==> src/rtl/nibble_add_pkg.sv <==
// Shared types and constants for the nibble-serial adder: FSM state encoding,
// nibble width and the WIDTH legality check used at elaboration.
package nibble_add_pkg;

    typedef enum logic [1:0] {
        IDLE = 2'd0,
        RUN  = 2'd1,
        DONE = 2'd2
    } state_t;

    localparam int NIB_W = 4;

    function automatic bit width_ok(input int w);
        return (w >= NIB_W) && ((w % NIB_W) == 0);
    endfunction

endpackage

==> src/rtl/nibble_cla_slice.sv <==
// Combinational 4-bit carry-lookahead slice. With NIBBLE_ADD_OVF_EN defined the
// carry into the top bit (c3) is exported for signed-overflow detection.
module nibble_cla_slice
    import nibble_add_pkg::*;
(
    input  logic [NIB_W-1:0] a,
    input  logic [NIB_W-1:0] b,
    input  logic             cin,
    output logic [NIB_W-1:0] sum,
    output logic             cout
`ifdef NIBBLE_ADD_OVF_EN
    ,
    output logic             c3
`endif
);

    logic [NIB_W-1:0] g;
    logic [NIB_W-1:0] p;
    logic [NIB_W:0]   c;

    assign g = a & b;
    assign p = a | b;

    // Every carry is a flat sum of products of g, p and cin, so no ripple path.
    assign c[0] = cin;
    assign c[1] = g[0] | (p[0] & cin);
    assign c[2] = g[1] | (p[1] & g[0]) | (p[1] & p[0] & cin);
    assign c[3] = g[2] | (p[2] & g[1]) | (p[2] & p[1] & g[0])
                | (p[2] & p[1] & p[0] & cin);
    assign c[4] = g[3] | (p[3] & g[2]) | (p[3] & p[2] & g[1])
                | (p[3] & p[2] & p[1] & g[0]) | (p[3] & p[2] & p[1] & p[0] & cin);

    assign sum  = a ^ b ^ c[NIB_W-1:0];
    assign cout = c[NIB_W];

`ifdef NIBBLE_ADD_OVF_EN
    assign c3 = c[NIB_W-1];
`endif

endmodule

==> src/rtl/nibble_add_sequencer.sv <==
// WIDTH-bit adder that streams operands one nibble per clock through a single
// CLA slice. Optional signed-overflow output ovf enabled by NIBBLE_ADD_OVF_EN.
module nibble_add_sequencer
    import nibble_add_pkg::*;
#(
    parameter int WIDTH = 16
) (
    input  logic             clk,
    input  logic             rst,
    input  logic             in_valid,
    output logic             in_ready,
    input  logic [WIDTH-1:0] a,
    input  logic [WIDTH-1:0] b,
    input  logic             cin,
    output logic             out_valid,
    input  logic             out_ready,
    output logic [WIDTH:0]   result
`ifdef NIBBLE_ADD_OVF_EN
    ,
    output logic             ovf
`endif
);

    localparam int NIBBLES = WIDTH / NIB_W;
    localparam int IDX_W   = (NIBBLES > 1) ? $clog2(NIBBLES) : 1;
    localparam logic [IDX_W-1:0] LAST_IDX = IDX_W'(NIBBLES - 1);

    if (!width_ok(WIDTH)) begin : g_width_check
        $error("nibble_add_sequencer: WIDTH must be a multiple of 4 and at least 4");
    end

    state_t             state_q, state_d;
    logic               load, step;
    logic [IDX_W-1:0]   idx_q;
    logic               carry_q;
    logic [WIDTH-1:0]   a_q, b_q;
    logic [WIDTH-1:0]   sum_q, sum_nxt;
    logic [WIDTH:0]     result_q;
    logic [NIB_W-1:0]   slice_a, slice_b, slice_sum;
    logic               slice_cout;
`ifdef NIBBLE_ADD_OVF_EN
    logic               slice_c3;
    logic               ovf_q;
`endif

    always_comb begin
        state_d   = state_q;
        in_ready  = 1'b0;
        out_valid = 1'b0;
        load      = 1'b0;
        step      = 1'b0;
        case (state_q)
            IDLE: begin
                in_ready = 1'b1;
                if (in_valid) begin
                    load    = 1'b1;
                    state_d = RUN;
                end
            end
            RUN: begin
                step = 1'b1;
                if (idx_q == LAST_IDX) state_d = DONE;
            end
            DONE: begin
                out_valid = 1'b1;
                if (out_ready) state_d = IDLE;
            end
            default: state_d = IDLE;
        endcase
    end

    assign slice_a = a_q[idx_q*NIB_W +: NIB_W];
    assign slice_b = b_q[idx_q*NIB_W +: NIB_W];

    nibble_cla_slice u_slice (
        .a    (slice_a),
        .b    (slice_b),
        .cin  (carry_q),
        .sum  (slice_sum),
        .cout (slice_cout)
`ifdef NIBBLE_ADD_OVF_EN
        ,
        .c3   (slice_c3)
`endif
    );

    // Merge the current nibble so the final cycle can publish the full sum directly.
    always_comb begin
        sum_nxt = sum_q;
        sum_nxt[idx_q*NIB_W +: NIB_W] = slice_sum;
    end

    // Operand capture: plain data, only the load strobe matters.
    always_ff @(posedge clk) begin
        if (load) begin
            a_q <= a;
            b_q <= b;
        end
    end

    always_ff @(posedge clk) begin
        if (rst) begin
            state_q  <= IDLE;
            idx_q    <= '0;
            carry_q  <= 1'b0;
            sum_q    <= '0;
            result_q <= '0;
`ifdef NIBBLE_ADD_OVF_EN
            ovf_q    <= 1'b0;
`endif
        end else begin
            state_q <= state_d;
            if (load) begin
                carry_q <= cin;
                idx_q   <= '0;
                sum_q   <= '0;
            end else if (step) begin
                sum_q   <= sum_nxt;
                carry_q <= slice_cout;
                if (idx_q == LAST_IDX) begin
                    result_q <= {slice_cout, sum_nxt};
`ifdef NIBBLE_ADD_OVF_EN
                    ovf_q    <= slice_c3 ^ slice_cout;
`endif
                end else begin
                    idx_q <= idx_q + 1'b1;
                end
            end
        end
    end

    assign result = result_q;
`ifdef NIBBLE_ADD_OVF_EN
    assign ovf = ovf_q;
`endif

endmodule
==> config.mk <==
export PLATFORM = ihp-sg13g2
export DESIGN_NAME = nibble_add_sequencer
export DESIGN_NICKNAME = d
export VERILOG_FILES = /design/src/rtl/nibble_add_pkg.sv /design/src/rtl/nibble_cla_slice.sv /design/src/rtl/nibble_add_sequencer.sv
export SDC_FILE = /design/constraint.sdc
export NUM_CORES = 1
export LEC_CHECK = 0
export BUFFER_PORTS_ARGS = -buffer_cell sg13g2_buf_4
export CAP_MARGIN = 15
export CORE_MARGIN = 20
export CORE_UTILIZATION = 35
export CTS_BUF_LIST = sg13g2_buf_8
export CTS_CLUSTER_DIAMETER = 50
export DETAILED_ROUTE_END_ITERATION = 6
export SYNTH_ARGS = -nofsm -noshare
export SYNTH_HDL_FRONTEND = slang
export SYNTH_HIERARCHICAL = 1
export SYNTH_SLANG_ARGS = --single-unit
==> constraint.sdc <==
create_clock -name clk -period 2.75 [get_ports clk]
set_input_delay 0.4125 -clock clk [delete_from_list [all_inputs] [get_ports clk]]
set_output_delay 0.4125 -clock clk [all_outputs]
set_load 0.05 [all_outputs]
==> results of run 1 <==
## worst paths after layout
path,from,cells after the start,slack (ps),endpoint
setup / recovery,idx_q[0]$_SDFFE_PP0P_,7,1020,sum_q[3]$_SDFFE_PP0P_
hold reg to reg,sum_q[8]$_SDFFE_PP0P_,2,290,result[8]$_SDFFE_PP0P_
setup reg to reg,idx_q[0]$_SDFFE_PP0P_,7,1020,sum_q[3]$_SDFFE_PP0P_
hold / removal,sum_q[8]$_SDFFE_PP0P_,2,290,result[8]$_SDFFE_PP0P_
## cells in the final DEF, fill, tap and decap left out, types with 3 or more instances in the layout
| cell type | n |
|---|---|
| nand3_1 | 3 |
| nand2b_1 | 9 |
| buf_1 | 16 |
| nand2_2 | 10 |
| buf_4 | 55 |
| o21ai_1 | 4 |
| inv_1 | 17 |
| and2_1 | 5 |
| a22oi_1 | 3 |
| tiehi | 66 |
| a21oi_2 | 11 |
| xnor2_1 | 8 |
| nor3_2 | 3 |
| nor2_1 | 6 |
| mux4_1 | 8 |
| nand2_1 | 35 |
| nor3_1 | 3 |
| mux2_1 | 36 |
| buf_8 | 17 |
| dfrbpq_1 | 66 |
| a21oi_1 | 20 |
## through the flow
| stage | total power [mW] | cell area (um2) |
|---|---|---|
| floorplan | 1.61 | 6110 |
| global placement | 1.68 | 6850 |
| detailed placement | 1.69 | 6850 |
| CTS | 2.44 | 7330 |
| global route | 2.51 | 7330 |
| finish | 2.42 | 7330 |
## worst max-delay path: stages (launching register included)
cell	delay, ps
dfrbpq_1	400
mux4_1	360
o21ai_1	210
a21o_1	170
a22oi_1	80
xnor2_1	160
mux2_1	150
and2_1	80
## cell families after synthesis
| family | synth area share |
|---|---|
| flops | 0.573 |
| mux | 0.170 |
| compound gates | 0.0798 |
| buf+inv | 0.0331 |
| xor+xnor | 0.0206 |
| simple gates | 0.122 |
| other cells | 0.00129 |
## flip-flops by register name (all words and copies together) (netlist names)
name,count
carry_q,1
a_q,16
idx_q,2
state_q,2
result,17
sum_q,12
b_q,16
## area by class of cell
cell class                 count  share of cell area
sequential                    66               0.441
multi-input combinational    171               0.302
timing repair buffer          71               0.125
tie                           66              0.0653
clock buffer                  17              0.0547
clock inverter                14              0.0104
inverter                       3             0.00223
## layer usage
| layer | track usage | vias up | wire length (um) | part of all wire |
|---|---|---|---|---|
| Metal5 | 0 | - | 0 | 0 |
| Metal4 | 0 | 0 | 133 | 0.014 |
| Metal3 | 0.0829 | 24 | 4360 | 0.46 |
| Metal2 | 0.116 | 866 | 4880 | 0.52 |
| Metal1 | - | 1176 | - | - |
## where the power goes
group	switching, mW	total (mW)	internal, mW
clock	0.279	0.744	0.464
sequential	0.0336	1.42	1.39
combinational	0.116	0.252	0.136
total	0.429	2.42	1.99
==> summary.md, run 1 <==
| Metric | Value |
|---|---|
| Tcrit/Tclk final | 0.629 |
| Synth Instances | approximately 260 |
| Slack of the critical path | ~1000 ps |
| Worst setup EP type | flip-flop |
| GRT Total Usage | 0.0488 |
| CP Data Required Time | 2860 ps |
| TAP cells | 0 |
| Top post-synthesis cells by area | dfrbpq_1, mux2_1, mux4_1 |
| Via count | 2,066 |
| MaxCap Viol Count | 0 |
| Clock Latency Late Sink | 220 ps |
| Final Skew | 4.29 ps |
| Routed vias/inst | 5.06 |
| Die area | between 20,000 and 30,000 um2 |
| Final core occ | 0.478 |
| Slew Limit Headroom | 0.856 |
| Total grt overflow | 0 |
| Minimum clock period | 1730 ps |
| FF+latch count, synth | 66 |
| TritonCTS Sinks | 66 |
| Die W | around 170 um |
| IO Count | 56 |
| Global-route wire length before repair | approximately 15,000 um |
| Placed Instances | roughly 380 |
| DR WL/cell | 23.0 um |
| CTS buffer count | 17 |
| Maximum clock rate | 0.578 GHz |
| # rows | 32 |
| Largest net degree at the start of global routing | 17 |
| Synth Flop Type | dfrbpq_1 |
| DRT antenna net count | 0 |
| Outcome | finished, violations left |
| PostCTS Resize Cnt | 0 |
| Placer's final routability congestion estimate | 0.516 |
| Critical Path Fanout Max | 8 |
| Clk buf depth | 2 |
| Worst setup SP type | flip-flop |
| Most frequent cell after synthesis | dfrbpq_1 |
| Clock root cell | buf_8 |
| Warnings from Yosys | 4 |
| Path category of the worst min-delay check | reg2reg |
| Worst-path clk slew | 30 ps |
| Critical path class | reg2reg |
| H-tree level count | 4 |
| Seq. cell area | around 3200 um2 |
| Area Overhead vs Synth | 30.0% |
| Top-area cell type share of the netlist area | 0.573 |
| Post-synth top cells | dfrbpq_1, mux2_1, nand2_1, a21oi_1, a21oi_2 |
| Post-synth top area cell | dfrbpq_1 |
| Fin. Hold Viols | 0 |
| Final #Nets | ~430 |
| Share of synthesized area occupied by flip-flops and latches | 0.573 |
| Failing checks | fanout limit |
| CTS tree | built |
| Final setup fails | 0 |
| Syn_area_per_cell | 22.1 um2 |
| DR pass1 iterations | 4 |
| Slew Viols, Final | 0 |
| HPWL Detailed | around 7500 um |
| Area occupied by multi-input gates | 2210 um2 |
| PwrDens | approximately 330 nW/um2 |
| DRC viols | 0 |
| Pins over their fanout limit | 1 |
| Arr. time, crit path | 1840 ps |
| VDD IR max | 6.10 mV |
| Vias in the first global route | 2,401 |
| Placeable Area | 15,300 um2 |
| Mapped Area | 5640 um2 |
| Setup slack after placement | 1050 ps |
| CTS Hold Bufs | 0 |
| Cell variety after synth | 27 |
| Die span in y | 167 um |
| Worst hold margin | 291 ps |
| Share of cells above drive strength 1 | 0.243 |
| Number of I/O port buffers | 55 |
| P_leak | ~550 nW |
| Antenna violations before repair | 0 |
| Unrepaired setup endpoints after global routing | false |
| Starting Density | 0.368 |
| Diode count | 0 |
| Cell Count, Final, Fillers Out | 408 |
| # fillers | 871 |
| Worst Tran Pin Value | 362 ps |
| Post-CTS setup buffers | 0 |
| DR iter-0 viols | 69 |
| WL final | 9370 um |
| Setup tns final | 0 ps |
Note: power is estimated with default switching activity, not from simulation.
==> run 2: changes to the inputs <==
Settings changed: ABC_AREA from default to 1.
Clock period 2.75 ns to 1.8 ns, I/O delays scaled along.
==> summary.md, run 2 <==
| Metric | Value |
|---|---|
| Outcome | finished, violations left (unchanged) |
| Failing checks | fanout limit (unchanged) |
| Diode count | 0 (unchanged) |
| Synth Flop Type | dfrbpq_1 (unchanged) |
| Largest net degree at the start of global routing | 17 (unchanged) |
| GRT Total Usage | 0.0534 (was 0.0488) |
| TritonCTS Sinks | 66 (unchanged) |
| P_leak | 576 nW (was 548 nW) |
| Unrepaired setup endpoints after global routing | false (unchanged) |
| Starting Density | 0.362 (was 0.368) |
| Synth Instances | 318 (was 255) |
| Final Skew | 3.86 ps (was 4.29 ps) |
| Vias in the first global route | 2,680 (was 2,401) |
| DR iter-0 viols | 65 (was 69) |
| Clock Latency Late Sink | 220 ps (about the same) |
| Metal4 wire length | 109 um (was 133 um) |
| Mapped Area | 5790 um2 (was 5640 um2) |
| Minimum clock period | 1610 ps (was 1730 ps) |
| Placed Instances | 449 (was 377) |
| Cell mode on critical path | nand2_1 |
| CTS tree | built (unchanged) |
| Cell Count, Final, Fillers Out | 482 (was 408) |
| VDD IR max | 4.82 mV (was 6.10 mV) |
| Top post-synthesis cells by area | dfrbpq_1, mux2_1, nand2_1 (was dfrbpq_1, mux2_1, mux4_1) |
| Worst setup SP type | flip-flop (unchanged) |
| Critical-path cell list | inv_4 > nand2_2 > inv_1 > a22oi_1 > nand2_1 > or2_1 > nand3_1 > nand3_1 > nand2_1 > nand2_1 > nand2_2 > nand2_1 > nand2_1 > nand2_1 > a21oi_1 (was mux4_1 > o21ai_1 > a21o_1 > a22oi_1 > xnor2_1 > mux2_1 > and2_1) |
| Path category of the worst min-delay check | in2reg (was reg2reg) |
| PwrDens | 505 nW/um2 (was 330 nW/um2) |
| Worst Tran Pin Value | 409 ps (was 362 ps) |
| FF+latch count, synth | 66 (unchanged) |
| Metal3 wire length | 4810 um (was 4360 um) |
| DRT antenna net count | 0 (unchanged) |
| Tcrit/Tclk final | 0.895 (was 0.629) |
| Share of cells above drive strength 1 | 0.201 (was 0.243) |
| CP Data Required Time | 1890 ps (was 2860 ps) |
| Final setup fails | 0 (unchanged) |
| Syn_area_per_cell | 18.2 um2 (was 22.1 um2) |
| Worst setup EP type | flip-flop (unchanged) |
| Share of synthesized area occupied by flip-flops and latches | 0.559 (was 0.573) |
| Total grt overflow | 0 (unchanged) |
| TAP cells | 0 (unchanged) |
| Maximum clock rate | 0.621 GHz (was 0.578 GHz) |
| Arr. time, crit path | 1700 ps (was 1840 ps) |
| Commonest non-fill, non-tap cell in the layout | nand2_1 |
| Worst-path clk slew | 30 ps (about the same) |
| Number of I/O port buffers | 55 (unchanged) |
| # fillers | 923 (was 871) |
| Slew Limit Headroom | 0.837 (was 0.856) |
| Global-route wire length before repair | 16,700 um (was 15,200 um) |
| Final core occ | 0.470 (was 0.478) |
| CTS buffer count | 17 (unchanged) |
| # rows | 33 (was 32) |
| Critical Path Fanout Max | 8 (unchanged) |
| Top sig layer | Metal4 (unchanged) |
| Post-synth top area cell | dfrbpq_1 (unchanged) |
| Warnings from Yosys | 4 (unchanged) |
| Routed vias/inst | 5.13 (was 5.06) |
| Final #Nets | 507 (was 433) |
| Max reg flops | 17 (unchanged) |
| Worst path slowest cell | dfrbpq_1 (unchanged) |
| Die area | 28,400 um2 (was 27,900 um2) |
| HPWL Detailed | 8280 um (was 7500 um) |
| IO Count | 56 (unchanged) |
| CP peak stage delay | 260 ps (was 400 ps) |
| Setup tns final | 0 ps (unchanged) |
| Clock root cell | buf_8 (unchanged) |
| Most frequent cell after synthesis | nand2_1 (was dfrbpq_1) |
| Antenna violations before repair | 0 (unchanged) |
| Overall power | 3.79 mW (was 2.42 mW) |
| Clk buf depth | 2 (unchanged) |
| WL final | 10,500 um (was 9370 um) |
| Die span in y | 169 um (was 167 um) |
| MaxCap Viol Count | 0 (unchanged) |
| Slew Viols, Final | 0 (unchanged) |
| DR WL/cell | 21.8 um (was 23.0 um) |
| DR pass1 iterations | 4 (unchanged) |
| Pins over their fanout limit | 1 (unchanged) |
| H-tree level count | 4 (unchanged) |
| Worst hold margin | 235 ps (was 291 ps) |
| Most frequent cells in the layout | nand2_1, dfrbpq_1, tiehi (was dfrbpq_1, tiehi, buf_4) |
| Top-area cell type share of the netlist area | 0.559 (was 0.573) |
| Area Overhead vs Synth | 29.7% (was 30.0%) |
| Placeable Area | 16,000 um2 (was 15,300 um2) |
| Metal2 WL | 5590 um (was 4880 um) |
| Die W | 169 um (was 167 um) |
| Cell variety after synth | 25 (was 27) |
| Fin. Hold Viols | 0 (unchanged) |
| CTS Hold Bufs | 0 (unchanged) |
| DRC viols | 0 (unchanged) |
| Post-synth top cells | nand2_1, dfrbpq_1, mux2_1, nor2_1, a21oi_1 (was dfrbpq_1, mux2_1, nand2_1, a21oi_1, a21oi_2) |
| Placer's final routability congestion estimate | 0.528 (was 0.516) |
| Critical path class | reg2reg (unchanged) |
| Via count | 2,475 (was 2,066) |
[run 2: cell families (layout without fill, tap and decap cells)]
group | Yosys count | in the layout | share of synthesized area
buffers and inverters | 30 | 129 | 0.0577
DFF | 66 | 66 | 0.559
muxes | 32 | 32 | 0.100
and+or+nand+nor | 134 | 134 | 0.190
other | 1 | 66 | 0.00125
AOI/OAI and AO/OA | 53 | 53 | 0.0877
xor gates and xnor gates | 2 | 2 | 0.00501
[run 2: metal layers]
metal,up-vias,global-route usage
Metal1,1369,-
Metal2,1079,0.131
Metal3,27,0.0877
Metal4,0,0
Metal5,-,0
[run 2: worst max-delay path: cells and delay by family, from the launching register on]
family	cells	cell delay (ps)
flops	1	260
compound gates	2	200
simple gates	11	830
buf+inv	2	180
[run 2: worst paths after layout]
path	from	endpoint	slack [ps]	depth (start not counted)
setup / recovery	idx_q[1]$_SDFFE_PP0P_	sum_q[3]$_SDFFE_PP0P_	190	15
hold / removal	a[3]	a_q[3]$_DFFE_PP_	240	2
hold reg to reg	result[14]$_SDFFE_PP0P_	result[14]$_SDFFE_PP0P_	300	2
setup reg to reg	idx_q[1]$_SDFFE_PP0P_	sum_q[3]$_SDFFE_PP0P_	190	15
[run 2: per-stage QoR]
step,instance area [um2],setup WS (ps)
after floorplan,6260,327
after global placement,7010,117
after detailed placement,7010,82.8
after CTS,7480,69.2
after global routing,7510,10.1
final,7510,190
[run 2: cell type report]
type	count	area, um2	share of cell area
Sequential cell	66	3230	0.431
Tie cell	66	479	0.0638
Clock inverter	14	76.2	0.0101
Inverter	17	111	0.0147
Clock buffer	17	401	0.0534
Multi-Input combinational cell	221	2220	0.295
Timing Repair Buffer	81	991	0.132
[run 2: what timing repair did]
item                       4_1_cts  5_1_grt
setup buffers                    0        2
setup endpoints to repair        0       17
gates resized for setup          0        4
[run 2: power breakdown]
group          internal, mW  switching, mW  total (mW)
sequential             2.13         0.0496        2.18
clock                 0.709          0.427        1.14
combinational         0.225          0.247       0.472
total                  3.07          0.724        3.79
==> run 3: changes to the inputs <==
Settings changed: CORE_UTILIZATION 35 to 55, PLACE_DENSITY from default to 0.81, SYNTH_HIERARCHICAL 1 to default.
==> summary.md, run 3 <==
| Metric | Value |
|---|---|
| Cell variety after synth | 26 (was 25) |
| Reg2reg setup slack | 220 ps (was 190 ps) |
| # fillers | 429 (was 923) |
| GR Util Metal2 | 0.201 (was 0.131) |
| Worst R2R Path Depth | 13 (was 15) |
| Setup tns final | 0 ps (unchanged) |
| Number of I/O port buffers | 55 (unchanged) |
| DR pass1 iterations | 4 (unchanged) |
| CP Data Required Time | 1900 ps (was 1890 ps) |
| DR iter-0 viols | 119 (was 65) |
| Arr. time, crit path | 1680 ps (was 1700 ps) |
| Syn_area_per_cell | 18.2 um2 (about the same) |
| Crit path launch | idx_q[0]$_SDFFE_PP0P_ (was idx_q[1]$_SDFFE_PP0P_) |
| Clock Latency Late Sink | 230 ps (was 220 ps) |
| Crit. path cell count | 13 (was 15) |
| Pins over their fanout limit | 1 (unchanged) |
| Top-area cell type share of the netlist area | 0.568 (was 0.559) |
| Worst-path clk slew | 30 ps (about the same) |
| CTS buffer count | 17 (unchanged) |
| Cell Count, Final, Fillers Out | 471 (was 482) |
| Post-synth top area cell | dfrbpq_1 (unchanged) |
| Diode count | 0 (unchanged) |
| VDD IR max | 4.73 mV (was 4.82 mV) |
| HPWL Detailed | 8090 um (was 8280 um) |
| Via count | 2,441 (was 2,475) |
| Die span in y | 142 um (was 169 um) |
| Minimum clock period | 1580 ps (was 1610 ps) |
| Worst Tran Pin Value | 304 ps (was 409 ps) |
| CTS Hold Bufs | 0 (unchanged) |
| P_leak | 216 nW (was 576 nW) |
| Unrepaired setup endpoints after global routing | false (unchanged) |
| Crit path capture | sum_q[11]$_SDFFE_PP0P_ (was sum_q[3]$_SDFFE_PP0P_) |
| Final Skew | 6.88 ps (was 3.86 ps) |
| Critical Path Fanout Max | 8 (unchanged) |
| Vias in the first global route | 2,514 (was 2,680) |
| Routed vias/inst | 5.18 (was 5.13) |
| PostCTS Resize Cnt | 0 (unchanged) |
| Outcome | finished, violations left (unchanged) |
| CP delay by family, top | simple AND/OR/NAND/NOR gates (unchanged) |
| Cell mode on critical path | inv_1 (was nand2_1) |
| Crit path buffers/inverters | 4 (was 2) |
| Slew Viols, Final | 0 (unchanged) |
| Tcrit/Tclk final | 0.879 (was 0.895) |
| Layer with the highest usage | Metal2 (unchanged) |
| CP peak stage delay | 290 ps (was 260 ps) |
| Worst path slowest cell | dfrbpq_1 (unchanged) |
| Slew Limit Headroom | 0.879 (was 0.837) |
| Worst setup EP type | flip-flop (unchanged) |
| H-tree level count | 4 (unchanged) |
| Clock root cell | buf_8 (unchanged) |
| Failing checks | fanout limit (unchanged) |
| # rows | 26 (was 33) |
| Area occupied by multi-input gates | 2070 um2 (was 2220 um2) |
| Path category of the worst min-delay check | in2reg (unchanged) |
| PwrDens | 505 nW/um2 (about the same) |
| CTS tree | built (unchanged) |
| Largest net degree at the start of global routing | 17 (unchanged) |
| Critical-path cell list | nor2_2 > buf_1 > a22oi_1 > and2_1 > inv_1 > nor2_1 > inv_1 > nand2_1 > inv_1 > nand3_1 > nand3_1 > nand2_2 > a21oi_1 (was inv_4 > nand2_2 > inv_1 > a22oi_1 > nand2_1 > or2_1 > nand3_1 > nand3_1 > nand2_1 > nand2_1 > nand2_2 > nand2_1 > nand2_1 > nand2_1 > a21oi_1) |
| Placed Instances | 438 (was 449) |
| Final setup fails | 0 (unchanged) |
| Global-route wire length before repair | 16,000 um (was 16,700 um) |
| Critical R2R Capture | sum_q[11]$_SDFFE_PP0P_ (was sum_q[3]$_SDFFE_PP0P_) |
| DRT antenna net count | 0 (unchanged) |
| WL final | 10,100 um (was 10,500 um) |
| Post-synth top cells | dfrbpq_1, nand2_1, a21oi_1, o21ai_1, mux2_1 (was nand2_1, dfrbpq_1, mux2_1, nor2_1, a21oi_1) |
| Starting Density | 0.572 (was 0.362) |
| Synth Instances | 312 (was 318) |
| DRC viols | 0 (unchanged) |
| Fin. Hold Viols | 0 (unchanged) |
| Grt Metal4 use | 0.000943 (was 0) |
| Post-CTS setup buffers | 0 (unchanged) |
| Share of synthesized area occupied by flip-flops and latches | 0.568 (was 0.559) |
| FF+latch count, synth | 66 (unchanged) |
| GRT Total Usage | 0.0731 (was 0.0534) |
| Die area | 20,100 um2 (was 28,400 um2) |
| Placeable Area | 9950 um2 (was 16,000 um2) |
| Clk buf depth | 2 (unchanged) |
| DR WL/cell | 21.4 um (was 21.8 um) |
| Area Overhead vs Synth | 29.8% (was 29.7%) |
| GRT Metal3 Usage | 0.103 (was 0.0877) |
| Final #Nets | 496 (was 507) |
| Antenna violations before repair | 0 (unchanged) |
| Critical path class | reg2reg (unchanged) |
| MaxCap Viol Count | 0 (unchanged) |
| IO Count | 56 (unchanged) |
| Seq. cell area | 3230 um2 (unchanged) |
| Worst r2r src | idx_q[0]$_SDFFE_PP0P_ (was idx_q[1]$_SDFFE_PP0P_) |
| Warnings from Yosys | 1 (was 4) |
| Most frequent cell after synthesis | dfrbpq_1 (was nand2_1) |
| Max reg flops | 17 (unchanged) |
| Maximum clock rate | 0.632 GHz (was 0.621 GHz) |
| Die W | 142 um (was 169 um) |
| Worst setup SP type | flip-flop (unchanged) |
| Mapped Area | 5690 um2 (was 5790 um2) |
| Most frequent cells in the layout | dfrbpq_1, tiehi, buf_4 (was nand2_1, dfrbpq_1, tiehi) |
| Placer's final routability congestion estimate | 0.518 (was 0.528) |
| TAP cells | 0 (unchanged) |
| TritonCTS Sinks | 66 (unchanged) |
| Synth Flop Type | dfrbpq_1 (unchanged) |
| Share of cells above drive strength 1 | 0.193 (was 0.201) |
| Top post-synthesis cells by area | dfrbpq_1, mux2_1, a21oi_1 (was dfrbpq_1, mux2_1, nand2_1) |
| Total grt overflow | 0 (unchanged) |
==> run 3: stage by stage <==
| stage | hold slack (ps) | setup slack [ps] | utilization | cell area (um2) | power [mW] |
|---|---|---|---|---|---|
| floorplan | 269 | 454 | - | 6160 | 2.47 |
| global placement | 284 | 281 | 0.693 | 6900 | 2.58 |
| detailed placement | 291 | 207 | 0.693 | 6900 | 2.60 |
| CTS | 189 | 186 | 0.741 | 7370 | 3.73 |
| global route | 191 | 49.7 | 0.742 | 7390 | 3.86 |
| finish | 198 | 218 | 0.742 | 7390 | 3.73 |
==> run 3: layer usage <==
metal   share of wire  wire length [um]
Metal5              0                 0
Metal2           0.58              5830
Metal3           0.40              4040
Metal4          0.022               220
==> run 3: worst reg2reg max path: cells and delay by family, from the launching register on <==
family	cells	stage delay, ps
flip-flops	1	290
AO/OA/AOI/OAI	2	210
buffers and inverters	4	330
AND/OR/NAND/NOR	7	630
==> run 3: final cells by class <==
type,instances,area share
tie cells,66,0.0648
multi-input cells,202,0.280
repair buffers,78,0.131
clock inverters,14,0.0103
inverters,28,0.0226
clock buffers,17,0.0543
flip-flops and latches,66,0.438
==> run 3: logic make-up after synthesis <==
kind of cell,Yosys count,share of synthesized area
AO/OA/AOI/OAI,79,0.131
XOR/XNOR,2,0.00510
buffers and inverters,43,0.0676
flip-flops,66,0.568
multiplexers,29,0.0924
other,1,0.00128
AND/OR/NAND/NOR,92,0.135
==> run 3: worst min-delay path by stage <==
stage / endpoint / slack (ps) / cells past startpoint / startpoint
final: result[12]$_SDFFE_PP0P_ / 200 / 2 / rst
after global routing: result[12]$_SDFFE_PP0P_ / 190 / 2 / rst
after CTS: result[12]$_SDFFE_PP0P_ / 190 / 2 / rst
after detailed placement: result[6]$_SDFFE_PP0P_ / 290 / 2 / sum_q[6]$_SDFFE_PP0P_
after global placement: result[7]$_SDFFE_PP0P_ / 280 / 2 / sum_q[7]$_SDFFE_PP0P_
after floorplan: a_q[9]$_DFFE_PP_ / 270 / 2 / a_q[9]$_DFFE_PP_
==> run 3: report_power, final <==
part,switching [mW],internal [mW]
clock network,0.422,0.709
registers,0.0479,2.12
logic,0.228,0.198
total,0.698,3.03
